**src/rtl/if_pc_gen_pkg.sv**
```systemverilog
// Shared definitions for the fetch PC generator, also used by the I$ and EX jump logic.
// Holds the word-address width, the FSM encoding and the trace entry layout.
package if_pc_gen_pkg;

  localparam int unsigned ADR_W = 30;

  typedef logic [ADR_W-1:0] word_adr_t;

  typedef enum logic [1:0] {
    IDLE = 2'd0,
    RUN  = 2'd1,
    PEND = 2'd2
  } pc_state_e;

  typedef struct packed {
    word_adr_t src;
    word_adr_t dst;
  } trace_ent_t;

  function automatic bit is_pow2(input int unsigned v);
    return (v >= 2) && ((v & (v - 1)) == 0);
  endfunction

endpackage

```
**src/rtl/if_pc_gen_if.sv**
```systemverilog
// Bundle between the CPU status / EX stage and the fetch PC generator.
// slave = PC generator side, master = the environment driving it.
interface if_pc_gen_if;
  import if_pc_gen_pkg::*;

  logic      pc_start;
  word_adr_t start_adr_lat;
  logic      stall;
  logic      ic_stall;
  logic      rst_pipe;
  logic      jmp_condition_ex;
  word_adr_t jmp_adr_ex;

  word_adr_t pc_if;
  logic      pc_valid_if;
  word_adr_t pc_id;
  logic      inst_valid_id;
  logic      flush_id;
  logic      redirect_pend;

  modport slave (
    input  pc_start, start_adr_lat, stall, ic_stall, rst_pipe,
           jmp_condition_ex, jmp_adr_ex,
    output pc_if, pc_valid_if, pc_id, inst_valid_id, flush_id, redirect_pend
  );

  modport master (
    output pc_start, start_adr_lat, stall, ic_stall, rst_pipe,
           jmp_condition_ex, jmp_adr_ex,
    input  pc_if, pc_valid_if, pc_id, inst_valid_id, flush_id, redirect_pend
  );

endinterface

```
**src/rtl/if_pc_trace.sv**
```systemverilog
// Circular history of applied redirects {source pc_id, target}; exists only with IF_PC_TRACE_EN.
// trace_sel = 0 reads the newest entry, 1 the one before it, and so on.
`ifdef IF_PC_TRACE_EN
module if_pc_trace
  import if_pc_gen_pkg::*;
#(
  parameter  int unsigned DEPTH = 4,
  localparam int unsigned SEL_W = $clog2(DEPTH)
) (
  input  logic             clk,
  input  logic             rst_n,
  input  logic             rec_en,
  input  word_adr_t        rec_src,
  input  word_adr_t        rec_dst,
  input  logic [SEL_W-1:0] trace_sel,
  output word_adr_t        trace_src,
  output word_adr_t        trace_dst,
  output logic [7:0]       trace_cnt
);

  trace_ent_t       ent_q [DEPTH];
  trace_ent_t       ent_d [DEPTH];
  logic [SEL_W-1:0] wr_ptr_q, wr_ptr_d;
  logic [SEL_W-1:0] rd_idx;
  logic [7:0]       cnt_q, cnt_d;

  always_comb begin
    ent_d    = ent_q;
    wr_ptr_d = wr_ptr_q;
    cnt_d    = cnt_q;
    if (rec_en) begin
      ent_d[wr_ptr_q] = '{src: rec_src, dst: rec_dst};
      wr_ptr_d        = wr_ptr_q + 1'b1;
      if (cnt_q != 8'hFF) cnt_d = cnt_q + 8'd1;
    end
  end

  // NOTE: the history is tiny and must read back as zeros after rst_n, so it is
  // reset like ordinary flops instead of being left as uninitialised RAM.
  always_ff @(posedge clk or negedge rst_n) begin
    if (!rst_n) begin
      for (int i = 0; i < DEPTH; i++) ent_q[i] <= '0;
      wr_ptr_q <= '0;
      cnt_q    <= '0;
    end else begin
      ent_q    <= ent_d;
      wr_ptr_q <= wr_ptr_d;
      cnt_q    <= cnt_d;
    end
  end

  assign rd_idx    = wr_ptr_q - trace_sel - SEL_W'(1);
  assign trace_src = ent_q[rd_idx].src;
  assign trace_dst = ent_q[rd_idx].dst;
  assign trace_cnt = cnt_q;

endmodule
`endif

```
**src/rtl/if_pc_gen.sv**
```systemverilog
// Fetch-stage PC generator: start/flush handling, EX redirects (incl. ones caught during a stall).
// Optional redirect history enabled by defining IF_PC_TRACE_EN; default build has no trace ports.
module if_pc_gen
  import if_pc_gen_pkg::*;
#(
  parameter word_adr_t   RESET_PC    = 30'h0000_0000,
  parameter int unsigned TRACE_DEPTH = 4
) (
  input  logic clk,
  input  logic rst_n,
`ifdef IF_PC_TRACE_EN
  input  logic [$clog2(TRACE_DEPTH)-1:0] trace_sel,
  output word_adr_t                      trace_src,
  output word_adr_t                      trace_dst,
  output logic [7:0]                     trace_cnt,
`endif
  if_pc_gen_if.slave bus
);

  if (!is_pow2(TRACE_DEPTH)) begin : g_bad_trace_depth
    $error("if_pc_gen: TRACE_DEPTH must be a power of two >= 2");
  end

  pc_state_e state_q, state_d;
  word_adr_t pc_if_q, pc_if_d;
  word_adr_t pc_id_q, pc_id_d;
  word_adr_t pend_adr_q, pend_adr_d;
  logic      pc_valid_q, pc_valid_d;
  logic      inst_valid_q, inst_valid_d;
  logic      flush_q, flush_d;
  logic      pend_q, pend_d;
  logic      hold;

  assign hold = bus.stall | bus.ic_stall;

  // NOTE: every *_d gets its current value first so no path through the
  // priority chain below can leave one unassigned and infer a latch.
  always_comb begin
    state_d      = state_q;
    pc_if_d      = pc_if_q;
    pc_id_d      = pc_id_q;
    pend_adr_d   = pend_adr_q;
    pc_valid_d   = pc_valid_q;
    inst_valid_d = inst_valid_q;
    flush_d      = 1'b0;
    pend_d       = pend_q;

    // The fetch slot leaving IF dies if EX redirects now or a redirect is waiting.
    if (!hold) begin
      pc_id_d      = pc_if_q;
      inst_valid_d = pc_valid_q & ~bus.jmp_condition_ex & ~pend_q;
    end

    if (bus.rst_pipe) begin
      state_d      = IDLE;
      pc_if_d      = RESET_PC;
      pc_id_d      = RESET_PC;
      pc_valid_d   = 1'b0;
      inst_valid_d = 1'b0;
      pend_d       = 1'b0;
      pend_adr_d   = '0;
    end else if (bus.pc_start) begin
      state_d    = RUN;
      pc_if_d    = bus.start_adr_lat;
      pc_valid_d = 1'b1;
      pend_d     = 1'b0;
      pend_adr_d = '0;
    end else begin
      case (state_q)
        IDLE: pc_valid_d = 1'b0;
        RUN: begin
          if (bus.jmp_condition_ex && !hold) begin
            pc_if_d = bus.jmp_adr_ex;
            flush_d = 1'b1;
          end else if (bus.jmp_condition_ex) begin
            pend_adr_d = bus.jmp_adr_ex;
            pend_d     = 1'b1;
            state_d    = PEND;
          end else if (!hold) begin
            pc_if_d = pc_if_q + 30'd1;
          end
        end
        PEND: begin
          // A redirect arriving in the release cycle is younger than the stored one.
          if (!hold) begin
            pc_if_d = bus.jmp_condition_ex ? bus.jmp_adr_ex : pend_adr_q;
            flush_d = 1'b1;
            pend_d  = 1'b0;
            state_d = RUN;
          end else if (bus.jmp_condition_ex) begin
            pend_adr_d = bus.jmp_adr_ex;
          end
        end
        default: state_d = IDLE;
      endcase
    end
  end

  // NOTE: state is updated with non-blocking assignments only, so every flop
  // samples the values from before this edge regardless of statement order.
  always_ff @(posedge clk or negedge rst_n) begin
    if (!rst_n) begin
      state_q      <= IDLE;
      pc_if_q      <= RESET_PC;
      pc_id_q      <= RESET_PC;
      pend_adr_q   <= '0;
      pc_valid_q   <= 1'b0;
      inst_valid_q <= 1'b0;
      flush_q      <= 1'b0;
      pend_q       <= 1'b0;
    end else begin
      state_q      <= state_d;
      pc_if_q      <= pc_if_d;
      pc_id_q      <= pc_id_d;
      pend_adr_q   <= pend_adr_d;
      pc_valid_q   <= pc_valid_d;
      inst_valid_q <= inst_valid_d;
      flush_q      <= flush_d;
      pend_q       <= pend_d;
    end
  end

  assign bus.pc_if         = pc_if_q;
  assign bus.pc_valid_if   = pc_valid_q;
  assign bus.pc_id         = pc_id_q;
  assign bus.inst_valid_id = inst_valid_q;
  assign bus.flush_id      = flush_q;
  assign bus.redirect_pend = pend_q;

`ifdef IF_PC_TRACE_EN
  // The flush_id cycle is exactly when a redirect has been applied.
  if_pc_trace #(.DEPTH(TRACE_DEPTH)) u_trace (
    .clk       (clk),
    .rst_n     (rst_n),
    .rec_en    (flush_q),
    .rec_src   (pc_id_q),
    .rec_dst   (pc_if_q),
    .trace_sel (trace_sel),
    .trace_src (trace_src),
    .trace_dst (trace_dst),
    .trace_cnt (trace_cnt)
  );
`endif

endmodule

```
**src/flat_wrapper.sv**
```systemverilog
// flat-port wrapper written by rule: the top's interface ports become plain ports
module if_pc_gen_flat import if_pc_gen_pkg::*;
#(
  parameter word_adr_t   RESET_PC    = 30'h0000_0000,
  parameter int unsigned TRACE_DEPTH = 4
)
  (clk, rst_n, bus_pc_start, bus_start_adr_lat, bus_stall, bus_ic_stall, bus_rst_pipe, bus_jmp_condition_ex, bus_jmp_adr_ex, bus_pc_if, bus_pc_valid_if, bus_pc_id, bus_inst_valid_id, bus_flush_id, bus_redirect_pend);
  if_pc_gen_if bus_i ();
  input  logic clk;
  input  logic rst_n;
  input wire logic [$bits(bus_i.pc_start)-1:0] bus_pc_start;
  input wire logic [$bits(bus_i.start_adr_lat)-1:0] bus_start_adr_lat;
  input wire logic [$bits(bus_i.stall)-1:0] bus_stall;
  input wire logic [$bits(bus_i.ic_stall)-1:0] bus_ic_stall;
  input wire logic [$bits(bus_i.rst_pipe)-1:0] bus_rst_pipe;
  input wire logic [$bits(bus_i.jmp_condition_ex)-1:0] bus_jmp_condition_ex;
  input wire logic [$bits(bus_i.jmp_adr_ex)-1:0] bus_jmp_adr_ex;
  output wire logic [$bits(bus_i.pc_if)-1:0] bus_pc_if;
  output wire logic [$bits(bus_i.pc_valid_if)-1:0] bus_pc_valid_if;
  output wire logic [$bits(bus_i.pc_id)-1:0] bus_pc_id;
  output wire logic [$bits(bus_i.inst_valid_id)-1:0] bus_inst_valid_id;
  output wire logic [$bits(bus_i.flush_id)-1:0] bus_flush_id;
  output wire logic [$bits(bus_i.redirect_pend)-1:0] bus_redirect_pend;
  assign bus_i.pc_start = bus_pc_start;
  assign bus_i.start_adr_lat = bus_start_adr_lat;
  assign bus_i.stall = bus_stall;
  assign bus_i.ic_stall = bus_ic_stall;
  assign bus_i.rst_pipe = bus_rst_pipe;
  assign bus_i.jmp_condition_ex = bus_jmp_condition_ex;
  assign bus_i.jmp_adr_ex = bus_jmp_adr_ex;
  assign bus_pc_if = bus_i.pc_if;
  assign bus_pc_valid_if = bus_i.pc_valid_if;
  assign bus_pc_id = bus_i.pc_id;
  assign bus_inst_valid_id = bus_i.inst_valid_id;
  assign bus_flush_id = bus_i.flush_id;
  assign bus_redirect_pend = bus_i.redirect_pend;
  if_pc_gen #(.RESET_PC(RESET_PC), .TRACE_DEPTH(TRACE_DEPTH)) u_core (.clk(clk), .rst_n(rst_n), .bus(bus_i));
endmodule
```
**config.mk**
```make
export PLATFORM = ihp-sg13g2
export DESIGN_NAME = if_pc_gen_flat
export DESIGN_NICKNAME = d
export VERILOG_FILES = /design/src/rtl/if_pc_gen_pkg.sv /design/src/rtl/if_pc_gen_if.sv /design/src/rtl/if_pc_trace.sv /design/src/rtl/if_pc_gen.sv /design/src/flat_wrapper.sv
export SDC_FILE = /design/constraint.sdc
export NUM_CORES = 1
export LEC_CHECK = 0
export BUFFER_PORTS_ARGS = -buffer_cell sg13g2_buf_1
export CAP_MARGIN = 10
export CELL_PAD_IN_SITES_DETAIL_PLACEMENT = 1
export CELL_PAD_IN_SITES_GLOBAL_PLACEMENT = 2
export CORE_UTILIZATION = 36
export DETAILED_ROUTE_END_ITERATION = 10
export PLACE_DENSITY = 0.8
export SYNTH_ARGS = -nofsm -noshare
export SYNTH_HDL_FRONTEND = slang
export SYNTH_SLANG_ARGS = --single-unit
```
**constraint.sdc**
```tcl
create_clock -name clk -period 1.3 [get_ports clk]
set_input_delay 0.26 -clock clk [delete_from_list [all_inputs] [get_ports clk]]
set_output_delay 0.26 -clock clk [all_outputs]
set_load 0.01 [all_outputs]
```
==> results.md, run 1 <==
* FF-to-FF End: u_core.bus.pc_if[26]
* Pleak at roughly 0.91 uW
* Chip Width at between 200 and 250 um
* Fin. Hold Viols at 0
* Global-route wire length before repair at 45.73 mm
* Clock sinks at 96
* Iteration-0 DRC Markers at 315
* Crit end category: register
* Comb pwr share at ~11%
* Sequential fraction of the synthesis area at 45.77%
* Hold/Removal Path Class: in -> reg
* Top-count cell post-synth: nand2_1
* Largest net degree at the start of global routing at 17
* Via density at about 6.3
* Switch Pwr at 1478 uW
* Core Region at 28020 sq um
* Total CTS buffers at 17
* Kind of critical path: reg -> reg
* Worst vdd ir at roughly 0.013 V
* # rows at 44
* Outcome: finished with violations
* Worst r2r path cells at 7
* Failing checks: fanout limit
* Pins over their fanout limit at 1
* Antenna viol nets, final at 0
* Drt total wl at 30.11 mm
* Vias in the first global route at ~6.3k
* WHS Path Cells at 3
* Final Util at 47.11%
* Hold Buf Count CTS at 0
* Mapped Cells at 674
* Tap cell count at 0
* Final Max Tran Viols at 0
* CP startpoint kind: register
* H-tree Lvls at 4
* Crit path cell chain: nand4_1, buf_4, nor4_2, buf_2, nand3_1, xor2_1, o21ai_1
* Fillers at 1999
* Root buffer cell: buf_8
* Critical Path RT at 1.46 ns
* CTS tree: built
* Syn_area_per_cell at 15.25 sq um
* Die Span Y at between 200 and 250 um
* Buffers & Inverters on Critical Path at 2
* Top post-synthesis cells by count: 99 x nand2_1, 96 x dfrbpq_1, 68 x a21oi_1
* Slowest stage delay, CP at ~0.21 ns
* Nets at roughly 1k
* Total grt overflow at 0
* WL/cell at ~32 um
* Number of diodes at 0
* Layout area overhead at 28.46%
* HP Start: bus_jmp_adr_ex[17]
* Reg clk slew, reported paths at around 0.030 ns
* Unrepaired setup endpoints after global routing: true
* Period minus WS final at 1.277 ns
* Worst-path maximum fanout at 7
* Clock tree buffer depth at 2
* Post-synthesis cell area at 10280 sq um
* Routed via count at between 5k and 6k
* CP arrival at 1.44 ns
* Net Count, Synth at 741
* Starting Density at 36.67%
* Switching Share at 18.77%
* # setup viols final at 0
* Routability-driven placement congestion ratio at roughly 0.5
* Die area at 41600 sq um
* Reg2reg start: u_core.bus.pc_if[0]
* Ports at 131
* First drt pass iteration count at 4
* Maxcap violations at 0
* Slowest stage cell, crit path: dfrbpq_2
* Seq cells post-synth at 96
* Synth top area cells: dfrbpq_1 46%, nand2_1 7.0%, a21oi_1 6.0%
* Cell variety after synth at 30
* Main synth FF type: dfrbpq_1
* GRT Total Usage at 9.734%
* Initial antenna violation count at 0
* Internal power at 6397 uW
* DRC Markers at 0
* Clock Skew at about 0.003 ns
* R2R Setup Slk at roughly 0.023 ns
* Share of cells above drive strength 1 at 10.14%
* Yosys top cell area share at between 40 and 50%
* Hold EP: u_core.pend_adr_q[17]
* Relative slew margins at 85.53%
* Synth Warn # at 1
* Clock group share of total power at 34.8%
* Worst skew pair latency at 0.30 ns
* Slew @ Worst Pin at 0.3629 ns
* Fmax at between 0.7 and 0.8 GHz
* Leading area contributor after synthesis: dfrbpq_1
* Ratio of final minimum period to clock period at 98.25%
* Pwr/cell area at 596.6 nW/um^2
* Sequential Power Share at a little over half
* Post-DP HPWL at around 25 mm
* Port Buffers at 130
* Power Total at 7876 uW
* CP delay by family, top: simple AND/OR/NAND/NOR gates
-- cells in the final DEF (no fill, tap or decap), drive strengths merged --
cell	instances
buf	327
nand2	99
dfrbpq	96
a21oi	68
a22oi	46
inv	40
o21ai	38
nor2	36
nand3	32
and2	27
mux2	21
a221oi	18
nand4	14
a21o	13
nor3	10
xnor2	9
xor2	7
and4	7
nor4	7
and3	6
nor2b	5
nand2b	4
or2	3
or3	2
nand3b	2
-- power by group through the flow --
stage          logic [uW]  registers (uW)  clock network, uW
3_3_place_gp          851            4280                  0
4_1_cts               882            4250               2790
5_1_grt               980            4260               2880
2_1_floorplan         415            4300                  0
6_report              884            4250               2740
3_5_place_dp          874            4280                  0
-- per-stage QoR --
stage | std cells | setup WS (ns) | setup TNS, ns | hold slack, ns | area [sq um]
floorplan | 674 | 0.02637 | 0 | 0.2773 | 10280
global placement | 911 | -0.07791 | -0.3208 | 0.2853 | 12350
detailed placement | 911 | -0.08613 | -2.401 | 0.2902 | 12350
CTS | 928 | 0.01769 | 0 | 0.1766 | 13090
global route | 937 | -0.05442 | -0.1111 | 0.1837 | 13200
finish | 937 | 0.02274 | 0 | 0.1991 | 13200
-- sequential cells by signal, indices dropped and copies added, names as in the netlist --
register and flops:
u_core.bus.flush_id 1, u_core.bus.inst_valid_id 1, u_core.bus.pc_id 30, u_core.bus.pc_if 30
u_core.bus.pc_valid_if 1, u_core.bus.redirect_pend 1, u_core.pend_adr_q 30, u_core.state_q 2
-- worst reg2reg max path, stage by stage, from the launching register on --
cell	delay (ns)
dfrbpq_2	0.21
nand4_1	0.12
buf_4	0.12
nor4_2	0.21
buf_2	0.14
nand3_1	0.10
xor2_1	0.13
o21ai_1	0.12
-- logic make-up (layout without fill, tap and decap cells) --
| group | Yosys count | count (layout) | synth area share [%] |
|---|---|---|---|
| buffers and inverters | 104 | 367 | 8.335 |
| DFF | 96 | 96 | 45.77 |
| muxes | 21 | 21 | 3.708 |
| AOI/OAI and AO/OA | 183 | 183 | 18.37 |
| and+or+nand+nor | 254 | 254 | 21.56 |
| xor gates and xnor gates | 16 | 16 | 2.260 |
-- layer usage --
layer | vias up | GRT usage, % | part of all wire (%) | wire (um)
Metal3 | 111 | 15.93 | 46 | 13830
Metal5 | - | 0 | 0.15 | 45
Metal2 | 2789 | 23.69 | 52 | 15530
Metal1 | 2971 | - | - | -
Metal4 | 2 | 0.1392 | 2.3 | 706
-- worst max-delay path by stage --
stage	startpoint	to	slack (ns)	cells past startpoint
final	u_core.bus.pc_if[0]	u_core.bus.pc_if[26]	0.02	7
after global routing	u_core.bus.pc_if[0]	u_core.bus.pc_if[26]	-0.05	7
after CTS	u_core.state_q[0]	u_core.bus.pc_if[14]	0.02	7
after detailed placement	bus_rst_pipe	u_core.bus.pc_if[15]	-0.09	9
after global placement	bus_rst_pipe	u_core.bus.pc_if[15]	-0.08	9
after floorplan	u_core.bus.pc_if[2]	u_core.bus.pc_if[29]	0.03	7
-- what timing repair did --
item / 4_1_cts / 5_1_grt
setup endpoints to repair: 2 / 52
setup buffers: 0 / 9
pin swaps: 1 / 8
gates resized for setup: 0 / 14
-- final cells by class --
| class | count | area, sq um | share of cell area [%] |
|---|---|---|---|
| Inverter | 40 | 217.7 | 1.649 |
| Multi-Input combinational cell | 474 | 4746 | 35.95 |
| Clock buffer | 17 | 749.3 | 5.676 |
| Sequential cell | 96 | 4708 | 35.67 |
| Timing Repair Buffer | 310 | 2780 | 21.06 |
No activity file was read; power rests on OpenSTA's default activity.
==> run 2: changes to the inputs <==
--- a/config.mk
+++ b/config.mk
@@ -12,6 +12,7 @@
 export CORE_UTILIZATION = 36
 export DETAILED_ROUTE_END_ITERATION = 10
 export PLACE_DENSITY = 0.8
+export REMOVE_ABC_BUFFERS = 1
 export SYNTH_ARGS = -nofsm -noshare
 export SYNTH_HDL_FRONTEND = slang
 export SYNTH_SLANG_ARGS = --single-unit
==> run 2 against run 1 <==
The flow finishes with violations (fanout limit, setup timing). Non-clock buffer count is 3 lower. Clock-buffer cell count stayed put. Core utilization is 0.41 points lower. Clock skew is 0.0011 ns higher. Sequential share of layout area is 0.35 points higher. Clock power hardly changed. Final cell count is 0.32% lower. Sequential power hardly changed. Global-route usage is 0.19 points higher. Routed wire length is 2.0% higher. Combinational power is 3.3% lower. Critical path depth is 1 lower. Critical path type unchanged. Critical endpoint is now u_core.bus.pc_if[20]. Largest cell class unchanged. Largest power group unchanged.
==> results.md, run 2 (same netlist as run 1, synthesis figures left out) <==
* Slowest stage cell, crit path: and4_2
* Port Buffers at 130
* Fmax at about 0.77 GHz
* Crit path cell chain: buf_1, and4_1, and4_2, nand4_1, xor2_1, o21ai_1
* Hold Buf Count CTS at 0
* Maxcap violations at 0
* Post-DP HPWL at ~25 mm
* Tap cell count at 0
* Global-route wire length before repair at 46.61 mm
* Grt Metal3 use at 15.34%
* Critical Path RT at 1.47 ns
* Failing checks: fanout limit, setup timing
* Starting Density at 36.67%
* # setup viols final at 2
* Antenna viol nets, final at 0
* Outcome: finished with violations
* Commonest non-fill, non-tap cell in the layout: buf_1
* Pleak at slightly above 0.9 uW
* Routed via count at just under 6k
* Worst setup margin at -0.003965 ns
* Largest net degree at the start of global routing at 17
* Pins over their fanout limit at 1
* Chip Width at 204.0 um
* R2R Setup Slk at -0.004 ns
* Initial antenna violation count at 0
* Nets at about 1k
* Most frequent cells in the layout: 247 x buf_1, 98 x nand2_1, 90 x dfrbpq_1, 68 x a21oi_1, 46 x a22oi_1
* CP startpoint kind: register
* Ports at 131
* WL/cell at 32.87 um
* First drt pass iteration count at 4
* Root buffer cell: buf_8
* Period minus WS final at 1.304 ns
* Vias in the first global route at between 6k and 7k
* Worst Setup SP: u_core.bus.pc_if[0]
* Hold/Removal Path Class: in -> reg
* Reg2reg start: u_core.bus.pc_if[0]
* Slowest stage delay, CP at 0.26 ns
* Worst vdd ir at around 0.010 V
* Crit end category: register
* Unrepaired setup endpoints after global routing: true
* Number of diodes at 0
* Fin. Hold Viols at 0
* Critical Path End: u_core.bus.pc_if[20]
* Ratio of final minimum period to clock period at 100.3%
* GRT Total Usage at under 10%
* Worst slack, placed at -0.1003 ns
* # rows at 44
* H-tree Lvls at 4
* Layout area overhead at 27.35%
* Worst-path maximum fanout at 4
* Share of cells above drive strength 1 at 10.39%
* Routability-driven placement congestion ratio at 0.4895
* CP arrival at 1.47 ns
* Clock Skew at approximately 0.0041 ns
* Kind of critical path: reg -> reg
* Via density at 6.342
* Total CTS buffers at 17
* Reg clk slew, reported paths at roughly 0.03 ns
* GRT Metal4 Usage at less than 1%
* GR Util Metal2 at 25.14%
* Clock tree buffer depth at 2
* Die area at 41600 sq um
* Die Span Y at 204.0 um
* Relative slew margins at between 90% and 100%
* Clock sinks at 96
* Drt total wl at 30.71 mm
* Worst skew pair latency at 0.30 ns
* DRC Markers at 0
* FF-to-FF End: u_core.bus.pc_if[20]
* GRT Max-Usage Layer: Metal2
* Total grt overflow at 0
* Worst r2r path cells at 6
* Core Region at between 20000 and 30000 sq um
* Iteration-0 DRC Markers at 353
* Slew @ Worst Pin at roughly 0.25 ns
* Hold_ws at 0.1744 ns
* Final Max Tran Viols at 0
* Pwr/cell area at 600.0 nW/um^2
* CTS tree: built
==> run 2: report_power, final <==
part	internal, uW	switching, uW
sequential	4190	63.9
clock	1840	904
combinational	349	506
total	6380	1470
==> run 2: worst min-delay path by stage <==
stage,start,end,depth (start not counted)
floorplan,u_core.pend_adr_q[0],u_core.pend_adr_q[0],2
CTS,bus_jmp_adr_ex[2],u_core.pend_adr_q[2],3
detailed placement,u_core.bus.pc_id[9],u_core.bus.pc_id[9],2
global placement,u_core.bus.pc_id[21],u_core.bus.pc_id[21],2
global route,bus_jmp_adr_ex[2],u_core.pend_adr_q[2],3
finish,bus_jmp_adr_ex[2],u_core.pend_adr_q[2],3
==> run 2: stage by stage <==
step	total power, uW	instance area (sq um)	util, %	TNS (ns)	std cells
floorplan	4619	9638	-	-44.89	610
global placement	5095	12140	43.32	-1.756	897
detailed placement	5126	12140	43.32	-2.865	897
CTS	7895	12940	46.19	-0.01038	919
global route	8112	13090	46.70	-0.5882	934
finish	7852	13090	46.70	-0.005713	934
==> run 2: area by class of cell <==
cell class | instances | area (sq um)
sequential | 96 | 4714
inverter | 40 | 217.7
multi-input combinational | 474 | 4757
fill | 2033 | 14930
timing repair buffer | 307 | 2649
clock buffer | 17 | 749.3
==> run 2: critical path: cells and delay by family (launching register included) <==
| family | cells | cell delay, ns |
|---|---|---|
| and+or+nand+nor | 3 | 0.65 |
| DFF | 1 | 0.20 |
| xor gates and xnor gates | 1 | 0.15 |
| AOI/OAI and AO/OA | 1 | 0.10 |
| buffers and inverters | 1 | 0.07 |
==> run 2: per-layer routing <==
layer | vias up | wire, um
Metal1 | 2962 | -
Metal2 | 2801 | 16260
Metal3 | 154 | 13340
Metal4 | 6 | 1063
Metal5 | - | 40
==> run 2: what timing repair did <==
item / 4_1_cts / 5_1_grt
pin swaps: 6 / 12
gates resized for setup: 4 / 12
gates cloned: 0 / 0
endpoints found under the setup margin: 5 / 46
setup buffers: 6 / 15
==> run 3: changes to the inputs <==
--- a/config.mk
+++ b/config.mk
@@ -10,6 +10,8 @@
 export CELL_PAD_IN_SITES_DETAIL_PLACEMENT = 1
 export CELL_PAD_IN_SITES_GLOBAL_PLACEMENT = 2
 export CORE_UTILIZATION = 36
+export CTS_BUF_LIST = sg13g2_buf_8
+export CTS_CLUSTER_SIZE = 4
 export DETAILED_ROUTE_END_ITERATION = 10
 export PLACE_DENSITY = 0.8
 export REMOVE_ABC_BUFFERS = 1
==> run 3 against run 2 <==
Routed wire length is 1.3% lower. Final cell count is 0.54% lower. Highest routed layer unchanged. First-iteration DRC count is 14% lower. The run ends with fanout limit unresolved. Critical path type unchanged. Clock power is 38% lower. Combinational power is 1% lower. Hold slack better by 0.066 ns. Cell area is 2.9% lower. Sequential share of layout area is 1.1 points higher.
==> results.md, run 3 (same netlist as run 1, synthesis figures left out) <==
* Outcome: finished with violations
* Failing checks: fanout limit
* Hold Buf Count CTS at 0
* Metal4 Wirelength at 1.199 mm
* Die area at 41600 sq um
* Via density at 6.335
* Clock Skew at roughly 0.011 ns
* Placed cells at between 800 and 900
* Die Span Y at 204.0 um
* Setup TNS at 0 ns
* Slowest stage delay, CP at 0.25 ns
* Clock group share of total power at approximately 25%
* Slew @ Worst Pin at 0.2475 ns
* Pins over their fanout limit at 1
* Vias in the first global route at approximately 6.3k
* Metal3 WL at 13.25 mm
* Commonest non-fill, non-tap cell in the layout: buf_1
* Starting Density at 36.67%
* CTS tree: built
* Total grt overflow at 0
* Hold/Removal Path Class: in -> reg
* Unrepaired setup endpoints after global routing: true
* Metal2 wire length at 15.74 mm
* Period minus WS final at 1.298 ns
* Ports at 131
* Number of diodes at 0
* Routability-driven placement congestion ratio at 0.4895
* Share of cells above drive strength 1 at 10.66%
* Pleak at 0.9230 uW
* Nets at 998
* Chip Width at 204.0 um
* Crit path cell chain: nand4_1, nor3_2, buf_1, buf_1, nand3_1, xor2_1, o21ai_1
* First drt pass iteration count at 4
* Placement Cell Area at 12140 sq um
* Critical Path RT at 1.41 ns
* Kind of critical path: reg -> reg
* Total CTS buffers at 17
* Port Buffers at 130
* Final Max Tran Viols at 0
* Antenna viol nets, final at 0
* Slowest stage cell, crit path: nor3_2
* DRC Markers at 0
* Drt total wl at 30.32 mm
* CP arrival at about 1.4 ns
* Layout area overhead at 23.68%
* Tap cell count at 0
* Worst skew pair latency at 0.24 ns
* Internal power at 5482 uW
* GRT Total Usage at about a tenth
* Fin. Hold Viols at 0
* Ratio of final minimum period to clock period at 99.84%
* Worst-path maximum fanout at 6
* Most used cell, CP: buf_1
* Iteration-0 DRC Markers at 302
* CP startpoint kind: register
* WL/cell at 32.64 um
* Power Total at 6793 uW
* Root buffer cell: buf_8
* Sequential Power Share at between 60% and 70%
* Global-route wire length before repair at approximately 46 mm
* Switching Share at 19.29%
* Hold_ws at between 0.2 and 0.25 ns
* Largest net degree at the start of global routing at 17
* Comb pwr share at between 10% and 20%
* Core Region at 28020 sq um
* Initial antenna violation count at 0
* Post-DP HPWL at roughly 25 mm
* Worst vdd ir at 0.01049 V
* Switch Pwr at approximately 1300 uW
* Clock tree buffer depth at 2
* Design area at around 13000 sq um
* Relative slew margins at 90.13%
* H-tree Lvls at 4
* Routed via count at a little under 6k
* Clock sinks at 96
* Maxcap violations at 0
* Crit end category: register
* # rows at 44
* Pwr/cell area at roughly 530 nW/um^2
* Reg clk slew, reported paths at 0.03 ns
* Fillers at 2063
* Layout Cells excl Fill at slightly above 900
* Most frequent cells in the layout: 240 x buf_1, 96 x nand2_1, 91 x dfrbpq_1, 67 x a21oi_1, 46 x a22oi_1
* # setup viols final at 0
* Fmax at 0.7705 GHz
## run 3: worst max-delay path: cells and delay by family, from the launching register on
family | cells | cell delay [ns]
flops | 1 | 0.19
buf+inv | 2 | 0.22
simple gates | 3 | 0.57
compound gates | 1 | 0.08
xor+xnor | 1 | 0.12
## run 3: power by group through the flow
stage / Clock, uW / Combinational (uW) / Sequential [uW]
floorplan: 0 / 299 / 4320
global placement: 0 / 821 / 4270
detailed placement: 0 / 845 / 4280
CTS: 1740 / 851 / 4240
global route: 1850 / 942 / 4250
finish: 1700 / 846 / 4250
## run 3: metal layers
layer | track usage [%] | share of wire, %
Metal4 | 0.2034 | 4.0
Metal3 | 15.60 | 44
Metal2 | 24.83 | 52
Metal5 | 0 | 0.44
## run 3: path summary, 6_finish.rpt
| kind | slack [ns] | startpoint | depth (start not counted) | endpoint |
|---|---|---|---|---|
| setup / recovery | 0.002 | u_core.bus.pc_if[15] | 7 | u_core.bus.pc_if[26] |
| hold / removal | 0.24 | bus_jmp_adr_ex[19] | 3 | u_core.pend_adr_q[19] |
| setup reg to reg | 0.002 | u_core.bus.pc_if[15] | 7 | u_core.bus.pc_if[26] |
| hold reg to reg | 0.29 | u_core.bus.pc_id[9] | 2 | u_core.bus.pc_id[9] |
| max in group asynchronous | 0.57 | rst_n | 3 | u_core.bus.pc_if[22] |
| min in group asynchronous | 0.35 | rst_n | 2 | u_core.bus.pc_id[6] |
## run 3: area by class of cell
class	count	area (sq um)	share of cell area, %
Inverter	40	217.7	1.713
Sequential cell	96	4712	37.07
Clock buffer	17	401.0	3.155
Multi-Input combinational cell	474	4763	37.47
Timing Repair Buffer	302	2616	20.59
## run 3: through the flow
stage	util (%)	setup slack, ns
floorplan	-	-1.033
global placement	43.32	-0.06540
detailed placement	43.32	-0.1003
CTS	44.82	-0.005790
global route	45.36	-0.08505
finish	45.36	0.002118
## run 3: repair_timing
action | in CTS | in global routing
gates cloned | 0 | 0
setup endpoints to repair | 4 | 43
endpoints found under the hold margin | 0 | 0
resized for setup | 1 | 16
pin swaps | 3 | 20
setup buffers | 2 | 14
